**config.mk**
```make
export PLATFORM = ihp-sg13g2
export DESIGN_NAME = piso_serializer
export DESIGN_NICKNAME = d
export VERILOG_FILES = /design/src/rtl/piso_pkg.sv /design/src/rtl/piso_shift_core.sv /design/src/rtl/piso_serializer.sv
export SDC_FILE = /design/constraint.sdc
export NUM_CORES = 1
export LEC_CHECK = 0
export ABC_AREA = 1
export BUFFER_PORTS_ARGS = -buffer_cell sg13g2_buf_2
export CORE_MARGIN = 17
export CORE_UTILIZATION = 46
export CTS_BUF_LIST = sg13g2_buf_8
export CTS_CLUSTER_DIAMETER = 30
export DETAILED_ROUTE_END_ITERATION = 8
export PLACE_DENSITY = 0.7
export SLEW_MARGIN = 20
export SYNTH_ARGS = -nofsm -noshare
export SYNTH_HDL_FRONTEND = slang
export SYNTH_SLANG_ARGS = --single-unit
```
**constraint.sdc**
```tcl
create_clock -name clk -period 1.65 [get_ports clk]
set_clock_uncertainty 0.1 [all_clocks]
set_input_delay 0.165 -clock clk [delete_from_list [all_inputs] [get_ports clk]]
set_output_delay 0.165 -clock clk [all_outputs]
set_load 0.1 [all_outputs]
```
**src/rtl/piso_pkg.sv**
```systemverilog
// Shared types and helpers for the parallel-in serial-out serializer.
package piso_pkg;

  typedef enum logic [0:0] {
    IDLE  = 1'b0,
    SHIFT = 1'b1
  } state_e;

  // Bits needed to count 0..value-1; value is at least 2 here.
  function automatic int clog2(input int value);
    int r;
    r = 0;
    for (int i = 0; i < 31; i++) begin
      if ((32'sd1 <<< i) < value) begin
        r = i + 1;
      end else begin
        r = r;
      end
    end
    return r;
  endfunction

endpackage

```
**src/rtl/piso_shift_core.sv**
```systemverilog
// Shift register and bit counter: loads a word, shifts it toward the output end,
// and flags the first and last bit of the frame.
module piso_shift_core
  import piso_pkg::*;
#(
  parameter int WIDTH     = 8,
  parameter bit LSB_FIRST = 1'b0
) (
  input  logic             clk,
  input  logic             rst_n,
  input  logic             load_i,
  input  logic [WIDTH-1:0] load_data_i,
  input  logic             shift_i,
  output logic             bit_o,
  output logic             first_o,
  output logic             last_o
);

  localparam int CNT_W = clog2(WIDTH);

  logic [WIDTH-1:0] sreg_q, sreg_d;
  logic [CNT_W-1:0] cnt_q, cnt_d;

  assign last_o  = (cnt_q == CNT_W'(WIDTH - 1));
  assign first_o = (cnt_q == CNT_W'(0));
  assign bit_o   = LSB_FIRST ? sreg_q[0] : sreg_q[WIDTH-1];

  // Load has priority over shift; the counter wraps to 0 after the last bit.
  always_comb begin
    sreg_d = sreg_q;
    cnt_d  = cnt_q;
    if (load_i) begin
      sreg_d = load_data_i;
      cnt_d  = CNT_W'(0);
    end else if (shift_i) begin
      if (LSB_FIRST) begin
        sreg_d = {1'b0, sreg_q[WIDTH-1:1]};
      end else begin
        sreg_d = {sreg_q[WIDTH-2:0], 1'b0};
      end
      if (last_o) begin
        cnt_d = CNT_W'(0);
      end else begin
        cnt_d = cnt_q + CNT_W'(1);
      end
    end else begin
      sreg_d = sreg_q;
    end
  end

  always_ff @(posedge clk or negedge rst_n) begin
    if (!rst_n) begin
      sreg_q <= '0;
      cnt_q  <= '0;
    end else begin
      sreg_q <= sreg_d;
      cnt_q  <= cnt_d;
    end
  end

endmodule

```
**src/rtl/piso_serializer.sv**
```systemverilog
// Parallel-in serial-out serializer with a one-word holding buffer for gapless
// back-to-back frames, first/last-bit markers and a shift enable for pausing.
module piso_serializer
  import piso_pkg::*;
#(
  parameter int   WIDTH      = 8,
  parameter bit   LSB_FIRST  = 1'b0,
  parameter logic IDLE_LEVEL = 1'b0
) (
  input  logic             clk,
  input  logic             rst_n,
  input  logic [WIDTH-1:0] load_data_i,
  input  logic             load_valid_i,
  output logic             load_ready_o,
  input  logic             shift_en_i,
  output logic             sout_o,
  output logic             sout_valid_o,
  output logic             frame_start_o,
  output logic             frame_last_o,
  output logic             busy_o
);

  state_e           state_q, state_d;
  logic [WIDTH-1:0] hold_q, hold_d;
  logic             hold_full_q, hold_full_d;

  logic             accept_s;
  logic             in_shift_s;
  logic             core_load_s;
  logic             core_shift_s;
  logic [WIDTH-1:0] core_data_s;
  logic             core_bit_s;
  logic             core_first_s;
  logic             core_last_s;

  piso_shift_core #(
    .WIDTH     (WIDTH),
    .LSB_FIRST (LSB_FIRST)
  ) u_core (
    .clk         (clk),
    .rst_n       (rst_n),
    .load_i      (core_load_s),
    .load_data_i (core_data_s),
    .shift_i     (core_shift_s),
    .bit_o       (core_bit_s),
    .first_o     (core_first_s),
    .last_o      (core_last_s)
  );

  // Gating with rst_n keeps the producer from handing over a word during reset.
  assign load_ready_o  = rst_n & ~hold_full_q;
  assign accept_s      = load_valid_i & load_ready_o;
  assign in_shift_s    = (state_q == SHIFT);
  assign sout_o        = in_shift_s ? core_bit_s : IDLE_LEVEL;
  assign sout_valid_o  = in_shift_s & shift_en_i;
  assign frame_start_o = sout_valid_o & core_first_s;
  assign frame_last_o  = sout_valid_o & core_last_s;
  assign busy_o        = in_shift_s | hold_full_q;

  // Next-state logic: idle loads bypass the buffer; the last bit reloads from hold or input.
  always_comb begin
    state_d      = state_q;
    hold_d       = hold_q;
    hold_full_d  = hold_full_q;
    core_load_s  = 1'b0;
    core_shift_s = 1'b0;
    core_data_s  = load_data_i;
    case (state_q)
      IDLE: begin
        if (accept_s) begin
          core_load_s = 1'b1;
          state_d     = SHIFT;
        end else begin
          state_d = IDLE;
        end
      end
      SHIFT: begin
        if (shift_en_i && core_last_s) begin
          if (hold_full_q) begin
            core_load_s = 1'b1;
            core_data_s = hold_q;
            hold_full_d = 1'b0;
          end else if (accept_s) begin
            core_load_s = 1'b1;
          end else begin
            core_shift_s = 1'b1;
            state_d      = IDLE;
          end
        end else begin
          core_shift_s = shift_en_i;
          if (accept_s) begin
            hold_d      = load_data_i;
            hold_full_d = 1'b1;
          end else begin
            hold_full_d = hold_full_q;
          end
        end
      end
      default: begin
        state_d = IDLE;
      end
    endcase
  end

  always_ff @(posedge clk or negedge rst_n) begin
    if (!rst_n) begin
      state_q     <= IDLE;
      hold_q      <= '0;
      hold_full_q <= 1'b0;
    end else begin
      state_q     <= state_d;
      hold_q      <= hold_d;
      hold_full_q <= hold_full_d;
    end
  end

endmodule

```
======== Word-level counts from Yosys, hierarchy flattened ========
Cells that the tools add are included.
word-level totals
  register bits after elaboration ......... 21
  bits of input ports ..................... 12
  word-level logic and storage cells ...... 43
  output and inout bits ................... 6
cells by class
  mux-type cells .......................... 21
  reductions and logical operators ........ 6
  equal/unequal tests ..................... 1
  bitwise operators ....................... 9
  add/sub/neg operators ................... 1
operator list
  operator             count
  $mux 8               5
  $mux 1               11
  $mux 3               3
  $and 1x1->1          5
  $pmux 1 s2           2
  $reduce_bool 2->1    2
  $add 3x1->3 const B  1
  $eq 3x3->1 const B   1
  $logic_not 3->1      1
  $not 1->1            3
  $reduce_and 3->1     1
  $reduce_and 2->1     1
  $logic_and 1x1->1    1
  $or 1x1->1           1

======== Logic depth before layout (Yosys ltp) ========
Gate-level depths: netlist of run 1.
  word-level depth ........................ 9
  mapped depth ............................ 8
  depth with buffers taken out ............ 8

======== Modules after synthesis ========
Synthesis of run 1 repeated with hierarchy kept, for this count alone.
unflattened totals
  cells, all modules ...................... 149
  area, all modules ....................... 2099.3 um2
by module, submodules not included
  module           times used  area each (um2)  seq. area each (um2)  cells an instance
  piso_serializer  1           1121.3           489.9                 89
  piso_shift_core  1           978.0            538.9                 60

======== Worst setup path before layout of run 1 ========
No wires, ideal clock.
  path kind ............................... register to output
  from .................................... register state_q (netlist: in_shift_s)
  to ...................................... output port frame_start_o
  cell stages (with the launch flop) ...... 3
  data arrival time ....................... 1.529 ns
  path buffers ............................ 0
  path slack .............................. -0.144 ns
  data required time ...................... 1.385 ns
  path through ............................ dfrbpq_1 > nand2_1 > nor4_1
between the ends
  word-level cells in the longest chain between the ends .. 2
RTL lines
  element                   RTL line                text
  start: declaration        piso_serializer.sv:23   state_e state_q, state_d;
  start signal: assignment  piso_serializer.sv:111  state_q <= state_d;
  $and 1x1->1               piso_serializer.sv:55   assign sout_valid_o = in_shift_s & shift_en_i;
  $and 1x1->1               piso_serializer.sv:56   assign frame_start_o = sout_valid_o & core_first_s;
  end: declaration          piso_serializer.sv:18   output logic frame_start_o,
No other way between the ends.

======== Final worst setup path of run 1 ========
  from .................................... register u_core.cnt_q[1]
  to ...................................... output port frame_last_o
between the ends
  word-level cells in the longest chain between the ends .. 2
RTL lines
  element                   RTL line               text
  start: declaration        piso_shift_core.sv:22  logic [CNT_W-1:0] cnt_q, cnt_d;
  start signal: assignment  piso_shift_core.sv:57  cnt_q <= cnt_d;
  $eq 3x3->1                piso_shift_core.sv:24  assign last_o = (cnt_q == CNT_W'(WIDTH - 1));
  $and 1x1->1               piso_serializer.sv:57  assign frame_last_o = sout_valid_o & core_last_s;
  end: declaration          piso_serializer.sv:19  output logic frame_last_o,
No other way between the ends.

==> results of run 1 <==
-- sequential cells by signal (all words and copies together), names as in the netlist --
name	cells
in_shift_s	1
hold_q	8
hold_full_q	1
u_core.sreg_q	8
u_core.cnt_q	3
-- report_power, final --
| group | internal, W | switching [W] | total, W |
|---|---|---|---|
| Clock | 0.000229 | 0.000135 | 0.000364 |
| Sequential | 0.000981 | 0.0000860 | 0.00107 |
| Combinational | 0.000181 | 0.000334 | 0.000516 |
-- cell type report --
type / instances / area [um2]
clock inverters: 3 / 16.3
fillers: 232 / 1620
repair buffers: 27 / 227
inverters: 11 / 63.5
multi-input cells: 96 / 871
flip-flops and latches: 21 / 1030
clock buffers: 5 / 118
-- cell families after synthesis --
family / count (synthesis)
compound gates: 7
buf+inv: 13
flops: 21
mux: 7
simple gates: 82
-- routing by layer --
| metal | vias to the layer above | share of wire, % | track usage [%] | routed length [um] |
|---|---|---|---|---|
| Metal5 | - | 0.40 | 0 | 14 |
| Metal4 | 2 | 1.4 | 0 | 47 |
| Metal2 | 408 | 54 | 14.4 | 1860 |
| Metal3 | 10 | 45 | 9.08 | 1540 |
| Metal1 | 503 | - | - | - |
-- cells in the mapped netlist, drive strengths merged --
library cell / count / area [um2]
inv: 11 / 63.5
dfrbpq: 21 / 1030
nand3: 23 / 209
nand2: 47 / 352
buf: 2 / 32.7
nand2b: 1 / 14.5
o21ai: 3 / 27.2
nor2: 10 / 83.5
nor4: 1 / 10.9
a21oi: 4 / 36.3
mux2: 7 / 127
-- metrics by stage --
stage | std cells | utilization (%) | hold slack [ps]
after detailed placement | 155 | 55.5 | 188
final | 163 | 58.9 | 115
after global placement | 155 | 55.5 | 187
after global routing | 163 | 58.9 | 118
after CTS | 163 | 58.9 | 114
after floorplan | 130 | - | 162
-- worst max-delay path: cells and delay by family (launching register included) --
family	cells	cell delay (ps)
AND/OR/NAND/NOR	3	310
buffers and inverters	2	300
flip-flops	1	210
-- worst paths after layout --
| path | endpoint | slack (ps) | depth (start not counted) |
|---|---|---|---|
| worst max-delay path | frame_last_o | 430 | 5 |
| worst min-delay path | hold_q[0]$_DFFE_PN0P_ | 110 | 3 |
| worst max register to register | hold_q[4]$_DFFE_PN0P_ | 440 | 6 |
| worst min register to register | hold_q[0]$_DFFE_PN0P_ | 190 | 2 |
| max in group asynchronous | hold_q[7]$_DFFE_PN0P_ | 810 | 3 |
| min in group asynchronous | u_core.cnt_q[0]$_DFFE_PN0P_ | 320 | 2 |
==> flow_summary_export.csv, run 1 <==
group,metric,value,unit
power,p_total,0.00195,W
timing,slew-limit-headroom,90.0,%
place,pre_cts_ws,460,ps
worst_setup_path,startpoint_type,"flip-flop",
timing,slew_viol_final,0,
synth,synth_compound_area_share,3.20,%
die,coreArea,3950,um2
cts,post_cts_resized,0,
route,drc,0,
timing,fin_tns_setup,0,ps
place,place.gp.congestion,0.463,
timing,finalSetupViolations,0,
synth,synthSimpleGateAreaFrac,33.7,%
cts,hold_buffers,0,
worst_hold_path,hp-class,"in2reg",
timing,drv_fanout,0,
die,tapCellCount,0,
final_layout,final_layout_size_suffix_gt1_share,19.6,%
cts,cts_tree,"done",
final_layout,diodes,0,
route,wl_per_cell,21.2,um
worst_setup_path,crit_chain,"nand2_2 > nor2_2 > inv_2 > nor2_1 > buf_2",
cts,clk_path_buf_depth,2,
final_layout,final_cell_mix,"44 x nand2_1, 23 x nand3_1, 21 x dfrbpq_1",
place,port-buffer-count,17,
grt,grt_max_degree,9,
timing,fin_ws,430,ps
die,die_area,9940,um2
cts,cts.sinks,21,
worst_setup_path,end_kind,"output pin",
worst_setup_path,worstPathRequired,1380,ps
synth,synthDistinctLibCells,15,
timing,fmax,820,MHz
grt,grt_pass1_vias,1045,
cts,clk_pin_slew,30,ps
timing,worstMarginPinSlew,250,ps
power,ir_drop,7.46,mV
synth,ys_ff_latch,21,
route,first_pass_iters,4,
route,drt-initial-drc-count,66,
synth,syn_nets,142,
job,drv_cap,0,
route,routed_wl,3460,um
cts,cts_buffers,5,
final_layout,areaGrowthSynthToFinish,17.1,%
die,io_pins,18,
route,vias,923,
worst_setup_path,critPathLaunch,"u_core.cnt_q[1]$_DFFE_PN0P_",
final_layout,final_nets,174,
die,die_h,99.7,um
worst_setup_path,slowest_delay,250,ps
timing,rsz0062_at_grt,"no",
synth,yosysSeqAreaShare,51.8,%
synth,postSynthAreaPerCell,15.3,um2
status,status,"complete, no violations",
synth,synth.mux.area_fraction,6.40,%
synth,synth.cell_area,1980,um2
synth,synth_xor_area_share,0,%
die,rows,16,
final_layout,finalInstanceArea,2320,um2
synth,synth_comb_area_leader,"simple AND/OR/NAND/NOR gates",
grt,grt-ovfl-total,0,
grt,antenna_found_initial,0,
place,postPlaceCellArea,2190,um2
worst_setup_path,crit_type,"reg2out",
grt,grt_usage,5.71,%
cts,cts_setup_buffers,0,
final_layout,layout_commonest_cell,"nand2_1",
cts,clockRootBuffer,"buf_8",
synth,postSynthCellCount,130,
cts,clk_latency,140,ps
power,power_density,838,nW/um2
worst_setup_path,r2r_start,"u_core.cnt_q[1]$_DFFE_PN0P_",
timing,period_share,73.9,%
cts,ctsHtreeMaxLevel,2,
worst_hold_path,hp-start,"load_data_i[0]",
route,ant_nets,0,
timing,fin_crit,1220,ps
die,initial_core_util,50.3,%
place,dp_hpwl,2700,um
grt,grt_pass1_wl,6020,um
worst_setup_path,cp_max_fo,4,
power,power.leakage,110,nW
worst_setup_path,critical_path.slowest_cell,"buf_2",
route,routed_via_density,5.66,
die,die_w,99.7,um
synth,yosys_warnings,1,
worst_setup_path,worstPathArrival,950,ps
timing,final_hold_viol_count,0,
Note: power is estimated with default switching activity, not from simulation.
==> run 2, diff against run 1 <==
Settings changed: PLACE_DENSITY 0.7 to 0.73.
Clock period 1.65 ns to 1.1 ns, I/O delays scaled along.
==> run 2 against run 1 <==
Compared with the run above: global-route usage decreased by 0.16 points; flip-flop and latch count unchanged; highest routed layer is now Metal4; die area unchanged; first-iteration DRC count increased by 4.5%; cell count increased by 3.1%; clock power increased by 52%.
==> flow_summary_export.csv, run 2 (synthesized netlist as in run 1, its figures left out) <==
group,metric,value,unit
power,p_switching,0.000867,W
die,coreArea,3950,um2
cts,clk_pin_slew,30,ps
timing,fin_crit,1060,ps
final_layout,final_nets,179,
final_layout,layout_commonest_cell,"nand2_1",
worst_setup_path,r2r.worst_path.cells,5,
grt,grt_pass1_wl,5900,um
timing,worstMarginPinSlew,231,ps
grt,grt_usage,5.55,%
route,drt-initial-drc-count,69,
final_layout,fillers,218,
die,rows,16,
worst_setup_path,worstPathRequired,1020,ps
grt,grt-ovfl-total,0,
final_layout,top_regs,"hold_q x8, u_core.sreg_q x8, u_core.cnt_q x3",
worst_setup_path,worstPathArrival,980,ps
worst_hold_path,hold_depth,3,
worst_setup_path,startpoint_type,"flip-flop",
die,die_w,99.7,um
die,die_h,99.7,um
cts,hold_buffers,0,
final_layout,diodes,0,
final_layout,finalInstanceArea,2470,um2
worst_setup_path,cp_max_fo,8,
final_layout,final_cell_mix,"42 x nand2_1, 23 x nand3_1, 18 x dfrbpq_1",
timing,period_share,96.3,%
worst_setup_path,end_kind,"flip-flop",
route,drc,0,
cts,clk_path_buf_depth,2,
power,clkPwrFrac,18.1,%
worst_setup_path,crit_type,"reg2reg",
cts,clockRootBuffer,"buf_8",
timing,fin_ws,40.8,ps
grt,grt_pass1_vias,991,
place,port-buffer-count,17,
status,status,"complete, no violations",
cts,cts_buffers,5,
timing,rsz0062_at_grt,"yes",
route,routed_via_density,5.68,
timing,final_hold_viol_count,0,
route,vias,954,
final_layout,areaGrowthSynthToFinish,24.4,%
power,power.leakage,107,nW
timing,finalSetupViolations,0,
place,place.gp.congestion,0.470,
place,dp_cells,156,
place,postPlaceCellArea,2250,um2
final_layout,final_layout_size_suffix_gt1_share,28.0,%
cts,cts.sinks,21,
grt,grt_max_degree,9,
job,drv_cap,0,
place,pre_cts_ws,15.5,ps
timing,slew_viol_final,0,
timing,slew-limit-headroom,90.8,%
die,io_pins,18,
grt,antenna_found_initial,0,
timing,fin_tns_setup,0,ps
die,die_area,9940,um2
power,netSwitchingFraction,28.4,%
power,ir_drop,9.67,mV
route,ant_nets,0,
route,first_pass_iters,4,
cts,clk_latency,140,ps
power,internal_power,0.00219,W
route,wl_per_cell,21.2,um
die,tapCellCount,0,
cts,ctsHtreeMaxLevel,2,
route,routed_wl,3560,um
timing,fmax,944,MHz
final_layout,stdcell_count,168,
die,initial_core_util,50.3,%
power,power_density,1240,nW/um2
timing,drv_fanout,0,
power,p_seq_share,52.5,%
worst_hold_path,hp-class,"in2reg",
power,p_comb_share,29.4,%
place,dp_hpwl,2740,um
cts,cts_tree,"done",
==> run 2: changes by cell type in the layout (fill, tap and decap cells not counted) <==
cell	before	now
buf_4	0	5
buf_1	10	7
buf_8	5	8
dfrbpq_1	21	18
dfrbpq_2	0	3
nand2_1	44	42
nand2_2	3	5
nor2_1	7	5
nor2_2	3	5
inv_2	2	1
inv_4	0	1
==> run 2: timing repair <==
action	CTS	global route
cloned	0	0
endpoints found under the setup margin	1	15
gates resized for setup	1	9
pin swaps	0	4
setup buffers	0	4
==> run 2: worst paths after layout <==
check | from | to | slack (ps)
worst max-delay path | in_shift_s$_DFF_PN0_ | hold_q[5]$_DFFE_PN0P_ | 40
worst min-delay path | load_data_i[0] | hold_q[0]$_DFFE_PN0P_ | 60
worst max register to register | in_shift_s$_DFF_PN0_ | hold_q[5]$_DFFE_PN0P_ | 40
worst min register to register | u_core.sreg_q[0]$_DFFE_PN0P_ | u_core.sreg_q[0]$_DFFE_PN0P_ | 200
max in group asynchronous | rst_n | u_core.sreg_q[2]$_DFFE_PN0P_ | 330
min in group asynchronous | rst_n | u_core.cnt_q[0]$_DFFE_PN0P_ | 270
==> run 2: layout make-up <==
| type | count | area, um2 | area share, % |
|---|---|---|---|
| Timing Repair Buffer | 32 | 348 | 14.1 |
| Clock buffer | 5 | 118 | 4.78 |
| Sequential cell | 21 | 1030 | 41.9 |
| Multi-Input combinational cell | 96 | 885 | 35.9 |
| Clock inverter | 3 | 16.3 | 0.661 |
| Inverter | 11 | 67.1 | 2.72 |
==> run 2: through the flow <==
step / power, W / utilization [%] / hold slack (ps)
after global routing: 0.00322 / 62.5 / 59.6
after global placement: 0.00239 / 56.9 / 187
after CTS: 0.00299 / 60.4 / 51.4
after floorplan: 0.00221 / - / 107
after detailed placement: 0.00243 / 56.9 / 194
final: 0.00305 / 62.5 / 55.5
==> run 2: power groups by stage <==
stage	logic [W]	clock network, W	registers (W)
2_1_floorplan	0.000632	0	0.00157
3_3_place_gp	0.000797	0	0.00160
3_5_place_dp	0.000824	0	0.00161
4_1_cts	0.000833	0.000563	0.00160
5_1_grt	0.00100	0.000602	0.00162
6_report	0.000898	0.000552	0.00160
==> run 2: critical path: stages (launching register included) <==
cell and delay (ps):
dfrbpq_1 220, inv_1 100, nor2_1 140, nand2b_2 120, buf_8 120, mux2_1 140
==> run 2: routing by layer <==
layer / vias to the layer above / track usage (%) / wire [um]
Metal5: - / 0 / 0
Metal4: 0 / 0 / 34
Metal3: 11 / 8.40 / 1570
Metal2: 428 / 14.6 / 1960
Metal1: 515 / - / -
==> run 3, diff against run 2 <==
Settings changed: RECOVER_POWER set to 25, SLEW_MARGIN 20 to 15.
==> run 3 against run 2 <==
Compared with the run above: critical path depth unchanged; setup slack did not move; clock power hardly changed; non-clock buffer count stayed put; highest routed layer unchanged.
==> flow_summary_export.csv, run 3 (synthesized netlist as in run 1, its figures left out) <==
group,metric,value,unit
place,dp_cells,156,
cts,hold_buffers,0,
timing,slew_viol_final,0,
die,die_h,99.7,um
power,power_density,1240,nW/um2
status,status,"complete, no violations",
cts,cts.sinks,21,
power,power.leakage,107,nW
timing,fmax,944,MHz
worst_setup_path,startpoint_type,"flip-flop",
cts,ctsHtreeMaxLevel,2,
power,internal_power,0.00219,W
cts,clockRootBuffer,"buf_8",
cts,clk_pin_slew,30,ps
grt,grt_pass1_wl,5900,um
timing,worstMarginPinSlew,231,ps
worst_setup_path,crit_type,"reg2reg",
worst_setup_path,worstPathArrival,980,ps
timing,slew-limit-headroom,90.8,%
place,port-buffer-count,17,
final_layout,final_layout_size_suffix_gt1_share,27.4,%
power,clkPwrFrac,18.1,%
timing,period_share,96.3,%
die,tapCellCount,0,
final_layout,diodes,0,
worst_setup_path,cp_max_fo,8,
route,drt-initial-drc-count,69,
route,wl_per_cell,21.2,um
final_layout,areaGrowthSynthToFinish,24.3,%
grt,grt_pass1_vias,991,
route,first_pass_iters,4,
route,routed_wl,3560,um
die,die_area,9940,um2
route,vias,954,
power,netSwitchingFraction,28.4,%
grt,grt_max_degree,9,
timing,finalSetupViolations,0,
power,p_seq_share,52.5,%
final_layout,top_regs,"hold_q x8, u_core.sreg_q x8, u_core.cnt_q x3",
route,drc,0,
grt,grt-ovfl-total,0,
cts,cts_buffers,5,
final_layout,final_nets,179,
die,rows,16,
final_layout,final_cell_mix,"42 x nand2_1, 23 x nand3_1, 18 x dfrbpq_1",
power,p_switching,0.000867,W
place,dp_hpwl,2740,um
grt,grt_usage,5.55,%
final_layout,fillers,219,
grt,antenna_found_initial,0,
route,ant_nets,0,
cts,clk_latency,140,ps
die,coreArea,3950,um2
timing,final_hold_viol_count,0,
power,ir_drop,9.73,mV
timing,timing.hold.ws,55.5,ps
cts,cts_tree,"done",
timing,fin_crit,1060,ps
worst_setup_path,end_kind,"flip-flop",
route,routed_via_density,5.68,
die,die_w,99.7,um
timing,rsz0062_at_grt,"yes",
final_layout,layout_commonest_cell,"nand2_1",
final_layout,final_core_util,62.5,%
worst_setup_path,reg2reg_slack,40,ps
final_layout,stdcell_count,168,
die,initial_core_util,50.3,%
place,place.gp.congestion,0.470,
die,io_pins,18,
cts,clk_path_buf_depth,2,
worst_setup_path,worstPathRequired,1020,ps
worst_hold_path,hp-class,"in2reg",
timing,drv_fanout,0,
power,p_comb_share,29.4,%
job,drv_cap,0,
run 3: cell count changes in the layout (fill, tap and decap cells not counted):
cell	delta
buf_1	+1
buf_2	-1
run 3: worst max-delay path, cell delays in order, from the launching register on:
cell,delay (ps)
dfrbpq_1,220
inv_1,100
nor2_1,140
nand2b_2,120
buf_8,120
mux2_1,140
run 3: worst paths after layout:
kind / endpoint / cells after the start / start
min reg2reg: u_core.sreg_q[0]$_DFFE_PN0P_ / 2 / u_core.sreg_q[0]$_DFFE_PN0P_
max in group asynchronous: u_core.sreg_q[2]$_DFFE_PN0P_ / 3 / rst_n
min in group asynchronous: u_core.cnt_q[0]$_DFFE_PN0P_ / 2 / rst_n
max reg2reg: hold_q[5]$_DFFE_PN0P_ / 5 / in_shift_s$_DFF_PN0_
min: hold_q[0]$_DFFE_PN0P_ / 3 / load_data_i[0]
max: hold_q[5]$_DFFE_PN0P_ / 5 / in_shift_s$_DFF_PN0_
run 3: power groups by stage:
stage,clock network [W],registers (W),logic [W]
2_1_floorplan,0,0.00157,0.000632
3_3_place_gp,0,0.00160,0.000797
3_5_place_dp,0,0.00161,0.000824
4_1_cts,0.000563,0.00160,0.000833
5_1_grt,0.000602,0.00162,0.00100
6_report,0.000552,0.00160,0.000898
run 3: final cells by class:
cell class | instances | area [um2] | share of cell area (%)
Inverter | 11 | 67.1 | 2.72
Multi-Input combinational cell | 96 | 885 | 35.9
Timing Repair Buffer | 32 | 347 | 14.0
Clock inverter | 3 | 16.3 | 0.662
Clock buffer | 5 | 118 | 4.78
Sequential cell | 21 | 1030 | 41.9
run 3: metrics by stage:
stage          setup WS, ps  total power (W)  cell area, um2  TNS, ps
2_1_floorplan          -133          0.00221            2030    -2260
5_1_grt               -19.8          0.00322            2470     -113
6_report               40.8          0.00305            2470        0
3_5_place_dp           15.5          0.00243            2250        0
4_1_cts                7.28          0.00299            2390        0
3_3_place_gp           65.6          0.00239            2250        0
run 3: timing repair:
action                     in CTS  in global routing
hold endpoints to repair        0                  0
setup buffers                   0                  4
pin swaps                       0                  4
setup endpoints to repair       1                 15
resized for setup               1                  9
run 3: layer usage:
metal / track usage [%] / wire length (um) / vias up
Metal1: - / - / 515
Metal2: 14.6 / 1960 / 428
Metal3: 8.40 / 1570 / 11
Metal4: 0 / 34 / 0
Metal5: 0 / 0 / -
